This design was run with a modified .lib file in place of the original IHP SG13G2 PDK's. Gate delays, capacitances and power were changed (see the excerpt below), so these are not the results of the original IHP SG13G2. The PDK's .lef, .gds and wire RC files are unchanged.

## config.mk

```make
export PLATFORM = ihp-sg13g2
export DESIGN_NAME = pipeline_mem
export DESIGN_NICKNAME = d
export VERILOG_FILES = /design/src/rtl/rv32_pkg.sv /design/src/rtl/load_align.sv /design/src/rtl/pipeline_mem.sv
export SDC_FILE = /design/constraint.sdc
export NUM_CORES = 1
export LEC_CHECK = 0
export ABC_CLOCK_PERIOD_IN_PS = 1200
export BUFFER_PORTS_ARGS = -buffer_cell sg13g2_buf_1
export CAP_MARGIN = 30
export CORE_AREA = 20 20 198 201
export CTS_CLUSTER_SIZE = 5
export DETAILED_ROUTE_END_ITERATION = 8
export DIE_AREA = 0 0 218 221
export LIB_FILES = /design/modified/sg13g2_stdcell_typ_1p20V_25C.lib
export PLACE_DENSITY = 0.65
export SYNTH_ARGS = -nofsm -noshare
export SYNTH_HDL_FRONTEND = slang
export SYNTH_SLANG_ARGS = --single-unit
```

## constraint.sdc

```tcl
create_clock -name clk_i -period 1.2 [get_ports clk_i]
set_clock_uncertainty 0.2 [all_clocks]
set_input_delay 0.24 -clock clk_i [delete_from_list [all_inputs] [get_ports clk_i]]
set_output_delay 0.24 -clock clk_i [all_outputs]
set_load 0.05 [all_outputs]
```

## src/rtl/rv32_pkg.sv

```systemverilog
// Shared RV32I pipeline definitions: opcode classes, access widths, memory-stage FSM
// states and the access-decode helpers used by the memory stage.
package rv32_pkg;

    localparam logic [1:0] OP_LOAD   = 2'b00;
    localparam logic [1:0] OP_STORE  = 2'b01;
    localparam logic [1:0] OP_BRANCH = 2'b10;
    localparam logic [1:0] OP_JUMP   = 2'b11;

    localparam logic [2:0] F3_B  = 3'b000;
    localparam logic [2:0] F3_H  = 3'b001;
    localparam logic [2:0] F3_W  = 3'b010;
    localparam logic [2:0] F3_BU = 3'b100;
    localparam logic [2:0] F3_HU = 3'b101;

    typedef enum logic [1:0] {
        ST_IDLE,
        ST_WAIT,
        ST_RESP,
        ST_ERR
    } mem_state_t;

    // Reserved widths (and unsigned widths on stores) are rejected like misalignment.
    function automatic logic access_misaligned(input logic is_store, input logic [2:0] funct3,
                                               input logic [1:0] offset);
        case (funct3)
            F3_B:    return 1'b0;
            F3_H:    return offset[0];
            F3_W:    return offset != 2'b00;
            F3_BU:   return is_store;
            F3_HU:   return is_store | offset[0];
            default: return 1'b1;
        endcase
    endfunction

    function automatic logic [3:0] byte_enable(input logic is_store, input logic [2:0] funct3,
                                               input logic [1:0] offset);
        if (!is_store) return 4'b1111;
        case (funct3[1:0])
            2'b00:   return 4'b0001 << offset;
            2'b01:   return 4'b0011 << offset;
            default: return 4'b1111;
        endcase
    endfunction

    function automatic logic [31:0] store_lanes(input logic [2:0] funct3, input logic [31:0] data);
        case (funct3[1:0])
            2'b00:   return {4{data[7:0]}};
            2'b01:   return {2{data[15:0]}};
            default: return data;
        endcase
    endfunction

endpackage

```

## src/rtl/load_align.sv

```systemverilog
// Load-data formatter: picks the byte/halfword at the access offset and sign- or
// zero-extends it; full words pass through.
module load_align
    import rv32_pkg::*;
(
    input  logic [31:0] word,
    input  logic [2:0]  funct3,
    input  logic [1:0]  offset,
    output logic [31:0] data
);

    logic [7:0]  sel_byte;
    logic [15:0] sel_half;

    always_comb begin
        case (offset)
            2'b00:   sel_byte = word[7:0];
            2'b01:   sel_byte = word[15:8];
            2'b10:   sel_byte = word[23:16];
            default: sel_byte = word[31:24];
        endcase
        sel_half = offset[1] ? word[31:16] : word[15:0];

        case (funct3)
            F3_B:    data = {{24{sel_byte[7]}}, sel_byte};
            F3_H:    data = {{16{sel_half[15]}}, sel_half};
            F3_BU:   data = {24'h0, sel_byte};
            F3_HU:   data = {16'h0, sel_half};
            default: data = word;
        endcase
    end

endmodule

```

## src/rtl/pipeline_mem.sv

```systemverilog
// RV32I memory-access stage: issues one load/store at a time on a req/ack port,
// stalls the pipeline while it is outstanding and formats load data for writeback.
module pipeline_mem
    import rv32_pkg::*;
#(
    parameter int unsigned TIMEOUT = 255
) (
    input  logic        clk_i,
    input  logic        rst_i,
    input  logic        valid_i,
    input  logic [5:0]  opcode_i,
    input  logic [2:0]  funct3_i,
    input  logic [31:0] alu_out_i,
    input  logic [31:0] rs2_data_i,
    output logic        dmem_req_o,
    output logic        dmem_we_o,
    output logic [31:0] dmem_addr_o,
    output logic [3:0]  dmem_be_o,
    output logic [31:0] dmem_wdata_o,
    input  logic        dmem_ack_i,
    input  logic [31:0] dmem_rdata_i,
    output logic [31:0] dmem_data_o,
    output logic        stall_o,
    output logic        misalign_o,
    output logic        bus_err_o
);

    localparam logic [7:0] LAST_WAIT = 8'(TIMEOUT - 1);

    mem_state_t  state, state_next;
    logic        mem_op, is_store, misaligned, timeout;
    logic [2:0]  fmt_funct3;
    logic [1:0]  fmt_offset;
    logic [31:0] load_word, aligned, data_hold;
    logic [7:0]  wait_cnt;
    logic        unused_opcode_bits;

    assign unused_opcode_bits = ^opcode_i[2:0];

    assign is_store   = opcode_i[4:3] == OP_STORE;
    assign mem_op     = valid_i & opcode_i[5] & ((opcode_i[4:3] == OP_LOAD) | is_store);
    assign misaligned = access_misaligned(is_store, funct3_i, alu_out_i[1:0]);
    // Ack in the final wait cycle takes priority over the timeout.
    assign timeout    = (state == ST_WAIT) & ~dmem_ack_i & (wait_cnt == LAST_WAIT);

    always_comb begin
        state_next = state;
        case (state)
            ST_IDLE: if (mem_op) state_next = misaligned ? ST_ERR : ST_WAIT;
            ST_WAIT: if (dmem_ack_i || timeout) state_next = ST_RESP;
            ST_RESP: state_next = ST_IDLE;
            ST_ERR:  state_next = ST_RESP;
            default: state_next = ST_IDLE;
        endcase
    end

    always_ff @(posedge clk_i) begin
        if (rst_i) begin
            state        <= ST_IDLE;
            wait_cnt     <= '0;
            dmem_we_o    <= 1'b0;
            dmem_addr_o  <= '0;
            dmem_be_o    <= '0;
            dmem_wdata_o <= '0;
            fmt_funct3   <= '0;
            fmt_offset   <= '0;
            load_word    <= '0;
            data_hold    <= '0;
            bus_err_o    <= 1'b0;
        end else begin
            state     <= state_next;
            bus_err_o <= timeout;
            case (state)
                ST_IDLE: begin
                    if (mem_op && !misaligned) begin
                        dmem_we_o    <= is_store;
                        dmem_addr_o  <= {alu_out_i[31:2], 2'b00};
                        dmem_be_o    <= byte_enable(is_store, funct3_i, alu_out_i[1:0]);
                        dmem_wdata_o <= store_lanes(funct3_i, rs2_data_i);
                        fmt_funct3   <= funct3_i;
                        fmt_offset   <= alu_out_i[1:0];
                        wait_cnt     <= '0;
                    end
                end
                ST_WAIT: begin
                    if (dmem_ack_i) begin
                        if (!dmem_we_o) load_word <= dmem_rdata_i;
                    end else if (timeout) begin
                        load_word <= '0;
                    end else begin
                        wait_cnt <= wait_cnt + 8'd1;
                    end
                end
                ST_ERR:  load_word <= '0;
                ST_RESP: data_hold <= aligned;
                default: ;
            endcase
        end
    end

    load_align u_load_align (
        .word   (load_word),
        .funct3 (fmt_funct3),
        .offset (fmt_offset),
        .data   (aligned)
    );

    assign dmem_req_o  = state == ST_WAIT;
    assign misalign_o  = state == ST_ERR;
    assign stall_o     = ((state != ST_IDLE) & (state != ST_RESP)) | ((state == ST_IDLE) & mem_op);
    assign dmem_data_o = (state == ST_RESP) ? aligned : data_hold;

endmodule
```

## ihp-sg13g2_excerpts/config.mk

```make
# Excerpt of ihp-sg13g2/config.mk
# The design's config.mk overrides what is set with ?=.
export DONT_USE_CELLS += \
sg13g2_lgcp_1 \
sg13g2_sighold \
sg13g2_slgcp_1 \
sg13g2_dfrbp_2
export IO_PLACER_V ?= Metal2
export IO_PLACER_H ?= Metal3
export MIN_ROUTING_LAYER    ?= Metal2
export MAX_ROUTING_LAYER    ?= Metal5
```

## ihp-sg13g2_excerpts/tech.lef

```lef
# Excerpt of ihp-sg13g2/lef/sg13g2_tech.lef
LAYER Metal2
  TYPE ROUTING ;
  DIRECTION VERTICAL ;
  PITCH 0.48 ;
  WIDTH 0.20 ;
END Metal2
LAYER Metal3
  TYPE ROUTING ;
  DIRECTION HORIZONTAL ;
  PITCH 0.42 ;
  WIDTH 0.20 ;
END Metal3
LAYER Metal4
  TYPE ROUTING ;
  DIRECTION VERTICAL ;
  PITCH 0.48 ;
  WIDTH 0.20 ;
END Metal4
LAYER Metal5
  TYPE ROUTING ;
  DIRECTION HORIZONTAL ;
  PITCH 0.42 ;
  WIDTH 0.20 ;
END Metal5
# Excerpt of ihp-sg13g2/lef/sg13g2_stdcell.lef
SITE CoreSite
  CLASS CORE ;
  SIZE 0.48 BY 3.78 ;
END CoreSite
```

## ihp-sg13g2_excerpts/setRC.tcl

```tcl
# Excerpt of ihp-sg13g2/setRC.tcl
# kohm/um and pF/um, for estimates until the routed wires are extracted.
set_layer_rc -layer Metal2 -resistance 2.53519E-03 -capacitance 1.69121E-04
set_layer_rc -layer Metal3 -resistance 1.54329E-03 -capacitance 1.82832E-04
set_layer_rc -layer Metal4 -resistance 6.31424E-04 -capacitance 1.66454E-04
set_layer_rc -layer Metal5 -resistance 6.84051E-04 -capacitance 8.57431E-05
set_wire_rc -signal -resistance 2.07259E-03 -capacitance 1.73072E-04
set_wire_rc -clock -resistance 2.48603E-03 -capacitance 1.44812E-04
```

## ihp-sg13g2_excerpts/modified/cells.lib

```liberty
/* modified .lib: these are not the original PDK's values */
/* An excerpt, not the whole library; the values are the modified ones that the flow read. It holds,
   for a selection of cell families, the type with the most total area after synthesis (run 1). Some
   cells of the worst setup path after synthesis (run 1) are included. Delay tables are given for
   some arcs of that path, cut to the rows and columns near its slews and loads. The other tables
   are samples, cut to their first index points. Everything else is left out. */
/* /design/modified/sg13g2_stdcell_typ_1p20V_25C.lib (modified) */
library (sg13g2_stdcell_typ_1p20V_25C) {
  delay_model : table_lookup;
  capacitive_load_unit (1,pf);
  leakage_power_unit : "1pW";
  time_unit : "1ns";
  voltage_unit : "1V";
  nom_voltage : 1.2;
  power_lut_template (POWER_7x7ds1) {
    variable_1 : input_transition_time;
    variable_2 : total_output_net_capacitance;
  }
  lu_table_template (TIMING_DELAY_7x7ds1) {
    variable_1 : input_net_transition;
    variable_2 : total_output_net_capacitance;
  }
  power_lut_template (passive_POWER_7x1ds1) {
    variable_1 : input_transition_time;
  }
  cell (sg13g2_a21oi_1) {
    area : 9.072;
    cell_leakage_power : 155.689;
    pin (Y) {
      direction : "output";
      function : "!((A1*A2)+B1)";
    }
    pin (A1) {
      direction : "input";
      capacitance : 0.00373726;
    }
    pin (A2) {
      direction : "input";
      capacitance : 0.00378137;
    }
    pin (B1) {
      direction : "input";
      capacitance : 0.00356908;
    }
  }
  cell (sg13g2_a21oi_2) {
    area : 14.5152;
    pin (Y) {
      direction : "output";
      function : "!((A1*A2)+B1)";
      timing () {
        related_pin : "A2";
        timing_sense : negative_unate;
        timing_type : combinational;
        cell_rise (TIMING_DELAY_7x7ds1) {
          index_1 ("0.0186, 0.0966");
          index_2 ("0.001, 0.0468, 0.078");
          values ( \
            "0.0458959, 0.167151, 0.248448", \
            "0.0706937, 0.19697, 0.278382" \
          );
        }
      }
    }
    pin (A1) {
      direction : "input";
      capacitance : 0.00720817;
    }
    pin (A2) {
      direction : "input";
      capacitance : 0.00753955;
    }
    pin (B1) {
      direction : "input";
      capacitance : 0.00699374;
    }
  }
  cell (sg13g2_and2_1) {
    area : 9.072;
    cell_leakage_power : 115.592;
    pin (X) {
      direction : "output";
      function : "(A*B)";
      timing () {
        related_pin : "A";
        timing_sense : positive_unate;
        timing_type : combinational;
        cell_rise (TIMING_DELAY_7x7ds1) {
          index_1 ("0.0186, 0.0966, 0.174");
          index_2 ("0.001, 0.0234");
          values ( \
            "0.0450823, 0.0918558", \
            "0.0669713, 0.114407", \
            "0.0813355, 0.129333" \
          );
        }
      }
    }
    pin (A) {
      direction : "input";
      capacitance : 0.00249171;
    }
    pin (B) {
      direction : "input";
      capacitance : 0.0024854;
    }
  }
  cell (sg13g2_buf_1) {
    area : 7.2576;
    pin (X) {
      direction : "output";
      function : "A";
      timing () {
        related_pin : "A";
        timing_sense : positive_unate;
        timing_type : combinational;
        cell_fall (TIMING_DELAY_7x7ds1) {
          index_1 ("0.0186, 0.0966");
          index_2 ("0.001, 0.0234");
          values ( \
            "0.030038, 0.0614979", \
            "0.0487243, 0.0810175" \
          );
        }
      }
    }
    pin (A) {
      direction : "input";
      capacitance : 0.00230866;
    }
  }
  cell (sg13g2_buf_8) {
    area : 23.5872;
    cell_leakage_power : 706.544;
    pin (X) {
      direction : "output";
      function : "A";
    }
    pin (A) {
      direction : "input";
      capacitance : 0.0087371;
    }
  }
  cell (sg13g2_dfrbpq_1) {
    area : 48.9888;
    cell_leakage_power : 464.57;
    pin (Q) {
      direction : "output";
      function : "IQ";
      timing () {
        related_pin : "CLK";
        timing_sense : non_unate;
        timing_type : rising_edge;
        cell_fall (TIMING_DELAY_7x7ds1) {
          index_1 ("0.0186, 0.0966, 0.174");
          index_2 ("0.001, 0.0234, 0.039");
          values ( \
            "0.111085, 0.150565, 0.175486", \
            "0.138164, 0.177734, 0.202754", \
            "0.156367, 0.195917, 0.22091" \
          );
        }
      }
    }
    pin (CLK) {
      direction : "input";
      capacitance : 0.00301895;
      internal_power () {
        rise_power (passive_POWER_7x1ds1) {
          index_1 ("0.0186, 0.0966");
          values ( \
            "0.00916884, 0.00884821" \
          );
        }
      }
    }
    pin (D) {
      direction : "input";
      capacitance : 0.00154739;
    }
    pin (RESET_B) {
      direction : "input";
      capacitance : 0.00554446;
    }
    ff (IQ,IQN) {
      clear : "RESET_B'";
      clocked_on : "CLK";
      next_state : "D";
    }
  }
  cell (sg13g2_inv_1) {
    area : 5.4432;
    cell_leakage_power : 42.8422;
    pin (Y) {
      direction : "output";
      function : "!(A)";
      timing () {
        related_pin : "A";
        timing_sense : negative_unate;
        timing_type : combinational;
        cell_rise (TIMING_DELAY_7x7ds1) {
          index_1 ("0.0186, 0.0966, 0.174");
          index_2 ("0.001, 0.0234");
          values ( \
            "0.0197421, 0.081501", \
            "0.0382401, 0.122284", \
            "0.0474809, 0.154589" \
          );
        }
      }
    }
    pin (A) {
      direction : "input";
      capacitance : 0.00378503;
    }
  }
  cell (sg13g2_mux2_1) {
    area : 18.144;
    cell_leakage_power : 174.901;
    pin (X) {
      direction : "output";
      function : "(!S*A0)+(S*A1)";
      timing () {
        related_pin : "A0";
        timing_sense : positive_unate;
        timing_type : combinational;
        cell_rise (TIMING_DELAY_7x7ds1) {
          index_1 ("0.0186, 0.0966, 0.174");
          index_2 ("0.001, 0.0234, 0.039");
          values ( \
            "0.0505456, 0.0957274, 0.124127", \
            "0.0732667, 0.118661, 0.147123", \
            "0.0887282, 0.134694, 0.163247" \
          );
        }
      }
      internal_power () {
        related_pin : "S";
        rise_power (POWER_7x7ds1) {
          index_1 ("0.0186, 0.0966");
          index_2 ("0.001, 0.0234, 0.039");
          values ( \
            "0.0100752, 0.0104977, 0.0105282", \
            "0.00997383, 0.0103749, 0.0104397" \
          );
        }
      }
    }
    pin (A0) {
      direction : "input";
      capacitance : 0.00322544;
    }
    pin (A1) {
      direction : "input";
      capacitance : 0.00334615;
    }
    pin (S) {
      direction : "input";
      capacitance : 0.00585836;
    }
  }
  cell (sg13g2_nand2_1) {
    area : 7.2576;
    cell_leakage_power : 77.1833;
    pin (Y) {
      direction : "output";
      function : "!(A*B)";
      internal_power () {
        related_pin : "B";
        rise_power (POWER_7x7ds1) {
          index_1 ("0.0186, 0.0966");
          index_2 ("0.001, 0.0234");
          values ( \
            "0.00195651, 0.00210449", \
            "0.0018035, 0.00196796" \
          );
        }
      }
    }
    pin (A) {
      direction : "input";
      capacitance : 0.00265506;
    }
    pin (B) {
      direction : "input";
      capacitance : 0.00273987;
    }
  }
  cell (sg13g2_nand2b_1) {
    area : 9.072;
    pin (Y) {
      direction : "output";
      function : "!(!A_N*B)";
      timing () {
        related_pin : "A_N";
        timing_sense : positive_unate;
        timing_type : combinational;
        cell_fall (TIMING_DELAY_7x7ds1) {
          index_1 ("0.0186, 0.0966");
          index_2 ("0.001, 0.0234");
          values ( \
            "0.0400962, 0.101559", \
            "0.0607092, 0.122552" \
          );
        }
      }
    }
    pin (A_N) {
      direction : "input";
      capacitance : 0.00206281;
    }
    pin (B) {
      direction : "input";
      capacitance : 0.00278334;
    }
  }
  cell (sg13g2_nor2_1) {
    area : 7.2576;
    cell_leakage_power : 92.8743;
    pin (Y) {
      direction : "output";
      function : "!(A+B)";
      timing () {
        related_pin : "A";
        timing_sense : negative_unate;
        timing_type : combinational;
        cell_rise (TIMING_DELAY_7x7ds1) {
          index_1 ("0.0186, 0.0966");
          index_2 ("0.001, 0.0234");
          values ( \
            "0.0230713, 0.0951044", \
            "0.0360858, 0.112222" \
          );
        }
      }
    }
    pin (A) {
      direction : "input";
      capacitance : 0.00270621;
    }
    pin (B) {
      direction : "input";
      capacitance : 0.00259796;
    }
  }
  cell (sg13g2_o21ai_1) {
    area : 9.072;
    cell_leakage_power : 157.034;
    pin (Y) {
      direction : "output";
      function : "!((A1+A2)*B1)";
      timing () {
        related_pin : "A2";
        timing_sense : negative_unate;
        timing_type : combinational;
        cell_rise (TIMING_DELAY_7x7ds1) {
          index_1 ("0.0186, 0.0966");
          index_2 ("0.039, 0.0648");
          values ( \
            "0.23309, 0.360798", \
            "0.258996, 0.386788" \
          );
        }
        cell_fall (TIMING_DELAY_7x7ds1) {
          index_1 ("0.174, 0.3294");
          index_2 ("0.001, 0.0234");
          values ( \
            "0.0541953, 0.142309", \
            "0.0650173, 0.17583" \
          );
        }
      }
    }
    pin (A1) {
      direction : "input";
      capacitance : 0.00350641;
    }
    pin (A2) {
      direction : "input";
      capacitance : 0.00347422;
    }
    pin (B1) {
      direction : "input";
      capacitance : 0.00333802;
    }
  }
  cell (sg13g2_or4_2) {
    area : 16.3296;
    cell_leakage_power : 210.905;
    pin (X) {
      direction : "output";
      function : "(A+B+C+D)";
      timing () {
        related_pin : "A";
        timing_sense : positive_unate;
        timing_type : combinational;
        cell_rise (TIMING_DELAY_7x7ds1) {
          index_1 ("0.0186, 0.0966, 0.174");
          index_2 ("0.001, 0.0468, 0.078");
          values ( \
            "0.0691663, 0.13647, 0.175947", \
            "0.109558, 0.177084, 0.216528", \
            "0.138962, 0.208091, 0.247279" \
          );
        }
      }
    }
    pin (A) {
      direction : "input";
      capacitance : 0.00282471;
    }
    pin (B) {
      direction : "input";
      capacitance : 0.00274464;
    }
    pin (C) {
      direction : "input";
      capacitance : 0.00270985;
    }
    pin (D) {
      direction : "input";
      capacitance : 0.00261587;
    }
  }
  cell (sg13g2_tiehi) {
    area : 7.2576;
    cell_leakage_power : 36.5816;
    pin (L_HI) {
      direction : "output";
      function : "1";
    }
  }
}
```

# results with the modified .lib
# The excerpt's cells in the synthesized netlist (run 1)
[synth_cells_by_type]
columns = ["cell_type", "n", "area_um2"]
rows = [
  ["dfrbpq_1", 147, 7201.4],
  ["nand2_1", 136, 987.0],
  ["mux2_1", 37, 671.3],
  ["a21oi_1", 71, 644.1],
  ["a21oi_2", 36, 522.5],
  ["nor2_1", 72, 522.5],
  ["nand2b_1", 38, 344.7],
  ["buf_8", 14, 330.2],
  ["buf_1", 43, 312.1],
  ["and2_1", 29, 263.1],
  ["o21ai_1", 19, 172.4],
  ["inv_1", 16, 87.1],
  ["or4_2", 2, 32.7],
  ["tiehi", 1, 7.3],
  ["types not in the excerpt (17)", 175, 1904.5],
  ["total", 836, 14002.9],
]

# Worst setup path after synthesis (run 1), arc by arc
# No wires, ideal clock.
[synth_launch]
path_kind = "reg2out"
launch_clk_at_ns = 0.0000
[synth_arcs]
columns = ["cell_type", "pins", "edges", "input_slew_ns", "output_load_pF", "cell_delay_ns", "out_arrival_ns"]
rows = [
  ["dfrbpq_1", "CLK -> Q", "rise -> fall", 0.0000, 0.0023, 0.1069, 0.1069],
  ["buf_1", "A -> X", "fall -> fall", 0.0131, 0.0208, 0.0565, 0.1634],
  ["nand2b_1", "A_N -> Y", "fall -> fall", 0.0411, 0.0101, 0.0710, 0.2343],
  ["a21oi_2", "A2 -> Y", "fall -> rise", 0.0482, 0.0450, 0.1738, 0.4081],
  ["o21ai_1", "A2 -> Y", "rise -> fall", 0.1888, 0.0033, 0.0644, 0.4725],
  ["o21ai_1", "A2 -> Y", "fall -> rise", 0.0370, 0.0525, 0.3062, 0.7787],
]
[synth_path_end]
arrival_ns = 0.7787
t_required_ns = 0.7600
slack_ns = -0.0187

# results with the modified .lib
==> impl_metrics.py, run 1 <==
metrics = {
    "sta": {
        "worst_slack_ps": -95.7,
        "relSlewSlack": 0.933,
        "worst_pin_slew_ps": 169,
        "slew_viol_final": 0,
        "fin_crit_sh": 1.08,
        "drv_fanout": 1,
        "setup_viol": 33,
        "hold_viol": 3,
        "period_needed_ps": 1300,
        "fmax_mhz": 772,
        "grt_setup_unrepaired": "yes",
        "whs_ps": -2.61,
    },
    "detailed_routing": {
        "dr_total_vias": 7566,
        "wl_per_cell_um": 24.5,
        "drcViolationCount": 0,
        "routed_wl_mm": 35.9,
        "vias_per_cell": 5.17,
        "first_iter_violations": 354,
        "firstDrtPassIters": 5,
        "final_antenna_net_count": 0,
    },
    "clock_network": {
        "clockRootBuffer": "buf_8",
        "cts_tree": "done",
        "clock_sinks": 147,
        "cts_htree_levels": 5,
        "cts.clk_slew.worst_paths_ps": 10,
        "numCtsBuffers": 49,
        "clk_latency_ps": 200,
        "cts_max_path_buffers": 3,
    },
    "synth": {
        "synth_area_um2": 14000,
        "yosysWarnings": 1,
        "syn_inst": 836,
        "yosys_register_bits": 147,
        "synth_cell_types": 31,
        "avgSynthCellArea_um2": 16.8,
        "synthFlopType": "dfrbpq_1",
        "synth_seq_area_share": 0.514,
    },
    "power": {
        "ir_drop_mv": 12.8,
        "seqPwrFrac": 0.442,
        "p_switching_mw": 2.43,
        "clkPwrFrac": 0.472,
        "p_leak_nw": 630,
        "power_frac_comb": 0.086,
        "internal_power_mw": 10.4,
        "p_per_area_nw_per_um2": 605,
        "switching_share": 0.190,
    },
    "job": {
        "drv_cap": 0,
    },
    "critical_path": {
        "crit_fanout": 5,
        "path_class": "reg2out",
        "cp_data_arrival_time_ps": 860,
        "critPathMostFrequentCell": "buf_2",
        "critPathCaptureType": "output port",
        "required_ps": 760,
        "crit_slowest_cell": "dfrbpq_2",
        "startpoint_type": "register",
        "crit_chain": "buf_2 > nand2b_2 > a21oi_2 > buf_2 > buf_8 > buf_2 > mux2_1 > nor2_2 > nor2_2 > buf_8",
        "cpPeakStageDelay_ps": 130,
    },
    "placement": {
        "gp_congestion": 0.599,
        "placed_cell_area_um2": 17100,
        "pre_cts_ws_ps": 22.2,
        "io_buffers": 208,
        "dp_hpwl_mm": 26.2,
    },
    "layout": {
        "fin_area_um2": 21200,
        "multi_input_area_um2": 5840,
        "drive_above_1_share": 0.156,
        "area_growth_pct": 51.1,
        "final_common_cell": "buf_1",
        "seq_area_um2": 7210,
        "fillers": 1536,
        "final_nets": 1561,
        "mostFrequentLayoutCells": "307 x buf_1, 147 x tiehi, 142 x dfrbpq_1, 135 x nand2_1, 88 x dlygate4sd3_1",
        "antenna_cells": 0,
    },
    "floorplanning": {
        "initial_utilization": 0.444,
        "rows": 47,
        "core_um2": 31600,
        "fp.dieH_um": 221,
        "ios": 214,
        "tap-cell-count": 0,
        "die_x_um": 218,
        "die_area_um2": 48200,
    },
    "grt": {
        "grtUsageTotal": 0.0983,
        "grt_antenna_before_repair": 0,
        "grt_pass1_wl_mm": 54.2,
        "gr-total-overflow": 0,
        "first_global_vias": 7835,
        "grt_max_degree": 17,
    },
    "outcome": {
        "violations": "negative hold slack, max-fanout violations, negative setup slack",
        "status": "finished, violations left",
    },
    "hold_path": {
        "worstHoldPathType": "reg2reg",
    },
}
[cells in the mapped netlist, drive strengths merged, types with 5 or more instances]
| cell | count | area [um2] |
|---|---|---|
| nor3 | 36 | 327 |
| nor2 | 72 | 523 |
| o21ai | 19 | 172 |
| a22oi | 16 | 174 |
| a21o | 9 | 114 |
| nand2b | 38 | 345 |
| a21oi | 107 | 1170 |
| nor2b | 15 | 140 |
| mux2 | 37 | 671 |
| buf | 73 | 949 |
| and2 | 29 | 263 |
| nand3b | 5 | 63.5 |
| dfrbpq | 147 | 7200 |
| nand3 | 67 | 608 |
| nand2 | 136 | 987 |
| inv | 16 | 87.1 |
[registers in the layout (all words and copies together) (netlist names), 2 cells and up]
| name | count |
|---|---|
| fmt_offset | 2 |
| data_hold | 32 |
| dmem_addr_o | 30 |
| wait_cnt | 8 |
| dmem_be_o | 4 |
| load_word | 32 |
| state | 2 |
| dmem_wdata_o | 32 |
| fmt_funct3 | 3 |
[cell type report]
class	instances	area share
clock buffers	62	0.0767
inverters	16	0.00420
multi-input cells	598	0.276
flip-flops and latches	147	0.341
tie cells	149	0.0511
repair buffers	491	0.251
[cells by family (layout without fill, tap and decap cells)]
kind of cell	after synthesis	count (layout)	share of synthesized area
AOI/OAI and AO/OA	151	151	0.116
buffers and inverters	89	569	0.0740
DFF	147	147	0.514
muxes	39	39	0.0534
other	2	149	0.00104
and+or+nand+nor	408	408	0.241
[power groups by stage]
stage / logic (mW) / registers (mW) / clock network [mW]
after floorplan: 0.486 / 5.74 / 0
after global placement: 0.835 / 5.68 / 0
after detailed placement: 0.842 / 5.68 / 0
after CTS: 1.05 / 5.65 / 6.10
after global routing: 1.18 / 5.66 / 6.34
final: 1.10 / 5.65 / 6.04
[through the flow]
step	TNS, ps	power (mW)	std cells	hold WS (ps)	utilization
global placement	0	6.51	1236	-11.3	0.543
CTS	-2620	12.8	1443	0.112	0.659
finish	-2330	12.8	1463	-2.61	0.671
global route	-3990	13.2	1463	1.86	0.671
detailed placement	0	6.52	1236	-8.98	0.543
floorplan	-16.5	6.23	983	-11.8	-
[critical path, delay by kind of cell (launching register included)]
family	cells	cell delay, ps
AO/OA/AOI/OAI	1	70
buffers and inverters	5	230
flip-flops	1	130
multiplexers	1	100
AND/OR/NAND/NOR	3	130
[timing repair]
| action | CTS | global route |
|---|---|---|
| hold buffers | 87 | 1 |
| pin swaps | 19 | 27 |
| hold endpoints to repair | 86 | 1 |
| cloned | 0 | 0 |
| setup buffers | 58 | 39 |
| resized for setup | 20 | 47 |
| setup endpoints to repair | 32 | 45 |
[worst paths after layout]
check,depth (start not counted),slack (ps),to,startpoint
setup / recovery,10,-100,dmem_data_o[5],fmt_funct3[0]
setup reg to reg,19,-40,data_hold[2],fmt_funct3[0]
hold / removal,2,-3,dmem_be_o[3],dmem_be_o[3]
hold reg to reg,2,-3,dmem_be_o[3],dmem_be_o[3]
[metal layers]
metal	up-vias	part of all wire	wire (um)	global-route usage
Metal1	4027	-	-	-
Metal2	3370	0.53	19000	0.248
Metal3	169	0.44	15600	0.153
Metal4	0	0.033	1200	0.00455
Metal5	-	0	0	0
Power figures use the tool's default switching activity.
==> inputs of run 2 (changes only) <==
REMOVE_ABC_BUFFERS = 1   (was default)
# results with the modified .lib
==> run 2 against run 1 <==
Effect of this change: the flow finishes with violations (max-fanout violations, negative setup slack); count of clock-buffer cells in the layout stayed put; die area did not move; global-route usage grew 0.29 points; via count increased by 2.5%; wire length grew 6.0%; register-to-register slack worse by 60 ps; final cell count grew 0.89%; critical endpoint is now data_hold[21]; highest routed layer unchanged.
==> impl_metrics.py, run 2 (synthesized netlist as in run 1, its figures left out) <==
metrics = {
    "outcome": {
        "status": "finished, violations left",
        "violations": "max-fanout violations, negative setup slack",
    },
    "critical_path": {
        "crit_fanout": 6,
        "startpoint_type": "register",
        "required_ps": 1120,
        "path_class": "reg2reg",
        "critPathCaptureType": "register",
        "cp_data_arrival_time_ps": 1210,
    },
    "sta": {
        "drv_fanout": 1,
        "grt_setup_unrepaired": "yes",
        "relSlewSlack": 0.940,
        "slew_viol_final": 0,
        "hold_viol": 0,
        "worst_pin_slew_ps": 150,
        "period_needed_ps": 1300,
        "fin_crit_sh": 1.08,
        "fmax_mhz": 772,
        "setup_viol": 29,
        "setup-tns-final_ps": -1790,
        "worst_slack_ps": -95.4,
    },
    "grt": {
        "grt_pass1_wl_mm": 55.7,
        "grt_max_degree": 17,
        "first_global_vias": 7885,
        "grt_antenna_before_repair": 0,
        "gr-total-overflow": 0,
        "grtUsageTotal": 0.101,
    },
    "layout": {
        "area_growth_pct": 52.8,
        "fillers": 1485,
        "antenna_cells": 0,
        "final_common_cell": "buf_1",
        "fin_area_um2": 21400,
        "mostFrequentLayoutCells": "305 x buf_1, 147 x tiehi, 143 x dfrbpq_1, 135 x nand2_1, 97 x dlygate4sd3_1",
        "final_nets": 1574,
        "top_regs": "data_hold: 32 flops, dmem_wdata_o: 32 flops, load_word: 32 flops",
        "drive_above_1_share": 0.155,
    },
    "floorplanning": {
        "die_x_um": 218,
        "rows": 47,
        "tap-cell-count": 0,
        "initial_utilization": 0.444,
        "die_area_um2": 48200,
        "ios": 214,
        "fp.dieH_um": 221,
        "core_um2": 31600,
    },
    "placement": {
        "placed_cell_area_um2": 17200,
        "dp_hpwl_mm": 26.3,
        "io_buffers": 208,
        "gp_congestion": 0.610,
    },
    "power": {
        "internal_power_mw": 10.4,
        "p_per_area_nw_per_um2": 601,
        "power_frac_comb": 0.088,
        "clkPwrFrac": 0.472,
        "p_switching_mw": 2.48,
        "p_leak_nw": 627,
        "switching_share": 0.193,
        "seqPwrFrac": 0.440,
        "ir_drop_mv": 12.2,
    },
    "detailed_routing": {
        "final_antenna_net_count": 0,
        "drcViolationCount": 0,
        "first_iter_violations": 345,
        "dr_total_vias": 7756,
        "wl_per_cell_um": 25.7,
        "firstDrtPassIters": 4,
        "vias_per_cell": 5.25,
        "routed_wl_mm": 38.0,
    },
    "clock_network": {
        "numCtsBuffers": 49,
        "cts.clk_slew.worst_paths_ps": 10,
        "clock_sinks": 147,
        "cts_htree_levels": 5,
        "clk_latency_ps": 200,
        "cts_tree": "done",
        "cts_max_path_buffers": 3,
        "clockRootBuffer": "buf_8",
    },
    "hold_path": {
        "worstHoldPathType": "reg2reg",
    },
    "job": {
        "drv_cap": 0,
    },
}
run 2: cell type report:
class                      instances  area (um2)  area share
inverter                          16        88.9     0.00415
tie                              149        1080      0.0505
sequential                       147        7210       0.337
multi-input combinational        598        5830       0.272
timing repair buffer             504        5570       0.260
clock buffer                      62        1620      0.0758
run 2: power groups by stage:
stage          clock (mW)  combinational, mW  sequential [mW]
6_report             6.07               1.13             5.65
5_1_grt              6.37               1.22             5.66
4_1_cts              6.12               1.09             5.65
3_5_place_dp            0              0.860             5.68
3_3_place_gp            0              0.853             5.68
2_1_floorplan           0              0.359             5.75
run 2: through the flow:
| step | power, mW | utilization | setup slack, ps | cells | hold WS, ps |
|---|---|---|---|---|---|
| 2_1_floorplan | 6.11 | - | -346 | 910 | -11.9 |
| 3_3_place_gp | 6.53 | 0.544 | 24.5 | 1237 | -12.4 |
| 3_5_place_dp | 6.54 | 0.544 | -16.1 | 1237 | -10.4 |
| 4_1_cts | 12.9 | 0.667 | -76.0 | 1450 | 0.113 |
| 5_1_grt | 13.2 | 0.678 | -152 | 1476 | 2.32 |
| 6_report | 12.9 | 0.678 | -95.4 | 1476 | 0.991 |
run 2: final timing paths:
| check | start | endpoint | slack (ps) | cells past startpoint |
|---|---|---|---|---|
| worst min-delay path | dmem_wdata_o[9] | dmem_wdata_o[9] | 1 | 2 |
| worst min register to register | dmem_wdata_o[9] | dmem_wdata_o[9] | 1 | 2 |
| worst max register to register | fmt_offset[1] | data_hold[21] | -100 | 19 |
| worst max-delay path | fmt_offset[1] | data_hold[21] | -100 | 19 |
run 2: critical path, cell delays in order, from the launching register on:
cell	delay, ps
dfrbpq_2	150
buf_8	50
mux4_1	140
nand2_2	40
buf_8	50
buf_16	40
nand3_1	60
buf_1	50
buf_2	40
buf_2	40
buf_1	40
buf_1	40
buf_2	40
buf_2	40
buf_2	40
buf_1	30
buf_1	30
buf_1	30
buf_1	30
and2_1	50
run 2: what timing repair did:
item	CTS	global route
pin swaps	17	18
setup buffers	55	26
hold endpoints to repair	91	1
setup endpoints to repair	32	48
resized for setup	49	24
gates cloned	0	0
hold buffers	96	1
run 2: metal layers:
layer	part of all wire	track usage	vias to the layer above	wire length, um
Metal5	0	0	-	0
Metal4	0.029	0.000186	0	1110
Metal3	0.43	0.157	167	16500
Metal2	0.54	0.260	3540	20400
Metal1	-	-	4049	-
==> inputs of run 3 (changes only) <==
HOLD_SLACK_MARGIN = 0.1   (was default)
# results with the modified .lib
==> run 3 against run 2 <==
Effect of this change: the run still ends with max-fanout violations, negative setup slack unresolved; combinational power increased by 17%; non-clock buffer count increased by 152; wire length rose by 14%; via count is 13% higher; worst setup slack lost 8.2 ps; final cell count grew 10%; highest routed layer is now Metal5; sequential cell count unchanged; maximum frequency shrank 0.63%; global-route usage grew 1.5 points; total power rose by 1.6%.
==> impl_metrics.py, run 3 (synthesized netlist as in run 1, its figures left out) <==
metrics = {
    "outcome": {
        "status": "finished, violations left",
        "violations": "max-fanout violations, negative setup slack",
    },
    "detailed_routing": {
        "routed_wl_mm": 43.5,
        "wl_per_cell_um": 26.7,
        "firstDrtPassIters": 5,
        "drcViolationCount": 0,
        "first_iter_violations": 437,
        "final_antenna_net_count": 0,
        "vias_per_cell": 5.38,
        "dr_total_vias": 8753,
    },
    "power": {
        "ir_drop_mv": 6.26,
        "p_switching_mw": 2.56,
        "clkPwrFrac": 0.466,
        "p_leak_nw": 594,
        "internal_power_mw": 10.5,
        "seqPwrFrac": 0.433,
        "switching_share": 0.196,
        "power_frac_comb": 0.101,
        "p_per_area_nw_per_um2": 547,
    },
    "floorplanning": {
        "die_area_um2": 48200,
        "die_x_um": 218,
        "core_um2": 31600,
        "tap-cell-count": 0,
        "ios": 214,
        "initial_utilization": 0.444,
        "fp.dieH_um": 221,
        "rows": 47,
    },
    "job": {
        "drv_cap": 0,
    },
    "hold_path": {
        "worstHoldPathType": "reg2reg",
        "min-delay-start": "wait_cnt[7]",
    },
    "layout": {
        "mostFrequentLayoutCells": "305 x buf_1, 246 x dlygate4sd3_1, 147 x tiehi, 143 x dfrbpq_1, 133 x nand2_1",
        "drive_above_1_share": 0.149,
        "seq_area_um2": 7210,
        "area_growth_pct": 70.5,
        "fin_util": 0.757,
        "final_nets": 1726,
        "antenna_cells": 0,
        "layout.cells.non_filler": 1628,
        "final_common_cell": "buf_1",
        "multi_input_area_um2": 5880,
        "top_regs": "data_hold: 32 flops, dmem_wdata_o: 32 flops, load_word: 32 flops",
        "fillers": 1288,
    },
    "sta": {
        "slew_viol_final": 0,
        "fmax_mhz": 767,
        "drv_fanout": 1,
        "relSlewSlack": 0.941,
        "hold_viol": 0,
        "fin_crit_sh": 1.09,
        "worst_pin_slew_ps": 148,
        "setup_viol": 31,
        "period_needed_ps": 1300,
        "worst_slack_ps": -104,
        "grt_setup_unrepaired": "yes",
    },
    "grt": {
        "gr-total-overflow": 0,
        "grt_antenna_before_repair": 0,
        "grt_pass1_wl_mm": 64.3,
        "grt_max_degree": 17,
        "first_global_vias": 8905,
        "grtUsageTotal": 0.117,
    },
    "critical_path": {
        "crit_buf_inv": 15,
        "crit_chain": "buf_2 > nor2b_2 > buf_4 > buf_4 > nand3_1 > nand3_1 > buf_1 > buf_2 > buf_1 > buf_1 > buf_1 > buf_1 > buf_2 > buf_2 > buf_1 > buf_1 > buf_1 > buf_1 > and2_1",
        "cp_data_arrival_time_ps": 1220,
        "critPathMostFrequentCell": "buf_1",
        "critPathCaptureType": "register",
        "crit_slowest_cell": "dfrbpq_1",
        "cp.depth": 19,
        "r2r_slack_ps": -100,
        "crit_fanout": 8,
        "r2r_end": "data_hold[21]",
        "cpPeakStageDelay_ps": 120,
        "path_class": "reg2reg",
        "cp_top_family": "buffers and inverters",
        "cp-endpoint": "data_hold[21]",
        "required_ps": 1110,
        "reg2reg_depth": 19,
        "r2r-start": "state[1]",
        "startpoint_type": "register",
        "startpoint": "state[1]",
    },
    "clock_network": {
        "cts_max_path_buffers": 3,
        "clk_latency_ps": 200,
        "cts_htree_levels": 5,
        "cts_tree": "done",
        "numCtsBuffers": 49,
        "clock_sinks": 147,
        "cts.clk_slew.worst_paths_ps": 20,
        "clockRootBuffer": "buf_8",
    },
    "placement": {
        "placedCellCount": 1237,
        "pre_cts_ws_ps": -16.1,
        "gp_congestion": 0.610,
        "io_buffers": 208,
        "dp_hpwl_mm": 26.3,
    },
}
[run 3: cell count changes in the layout (fill, tap and decap cells not counted), moves of 3 or more]
cell	before	now
dlygate4sd3_1	97	246
buf_8	81	78
buf_4	8	16
a21oi_2	38	45
a21oi_1	69	62
[run 3: repair_timing]
item / in CTS / in global routing
setup buffers: 55 / 31
pin swaps: 17 / 28
gates resized for setup: 49 / 44
hold buffers: 246 / 1
endpoints found under the setup margin: 32 / 100
hold endpoints to repair: 125 / 1
[run 3: through the flow]
stage / hold slack (ps) / power (mW) / TNS, ps / instance area, um2
detailed placement: -10.4 / 6.54 / -23.6 / 17200
finish: 92.0 / 13.1 / -1600 / 23900
global route: 124 / 13.4 / -3380 / 23900
global placement: -12.4 / 6.53 / 0 / 17200
floorplan: -11.9 / 6.11 / -33110 / 14100
CTS: 102 / 13.0 / -1690 / 23500
[run 3: worst reg2reg max path: cells and delay by family (launching register included)]
family	cells	stage delay, ps
DFF	1	120
and+or+nand+nor	4	280
buffers and inverters	15	640
[run 3: metal layers]
| metal | track usage | up-vias | share of wire | wire (um) |
|---|---|---|---|---|
| Metal2 | 0.308 | 4046 | 0.54 | 23400 |
| Metal3 | 0.174 | 339 | 0.41 | 17900 |
| Metal5 | 0 | - | 0.00092 | 40 |
| Metal1 | - | 4360 | - | - |
| Metal4 | 0.00111 | 8 | 0.048 | 2070 |
[run 3: layout make-up]
class,instances,area share
inverters,16,0.00372
flip-flops and latches,147,0.302
repair buffers,656,0.335
clock buffers,62,0.0679
tie cells,149,0.0453
multi-input cells,598,0.246
[run 3: power by group through the flow]
stage	logic (mW)	clock network [mW]	registers (mW)
6_report	1.32	6.10	5.65
2_1_floorplan	0.359	0	5.75
5_1_grt	1.40	6.38	5.66
3_3_place_gp	0.853	0	5.68
4_1_cts	1.23	6.12	5.65
3_5_place_dp	0.860	0	5.68
[run 3: how the worst min path moves through the flow]
stage / slack, ps / to / cells after the start
2_1_floorplan: -10 / data_hold[0] / 2
3_3_place_gp: -10 / dmem_wdata_o[8] / 2
3_5_place_dp: -10 / dmem_wdata_o[8] / 2
4_1_cts: 100 / bus_err_o / 3
5_1_grt: 120 / state[1] / 4
6_report: 90 / state[1] / 4
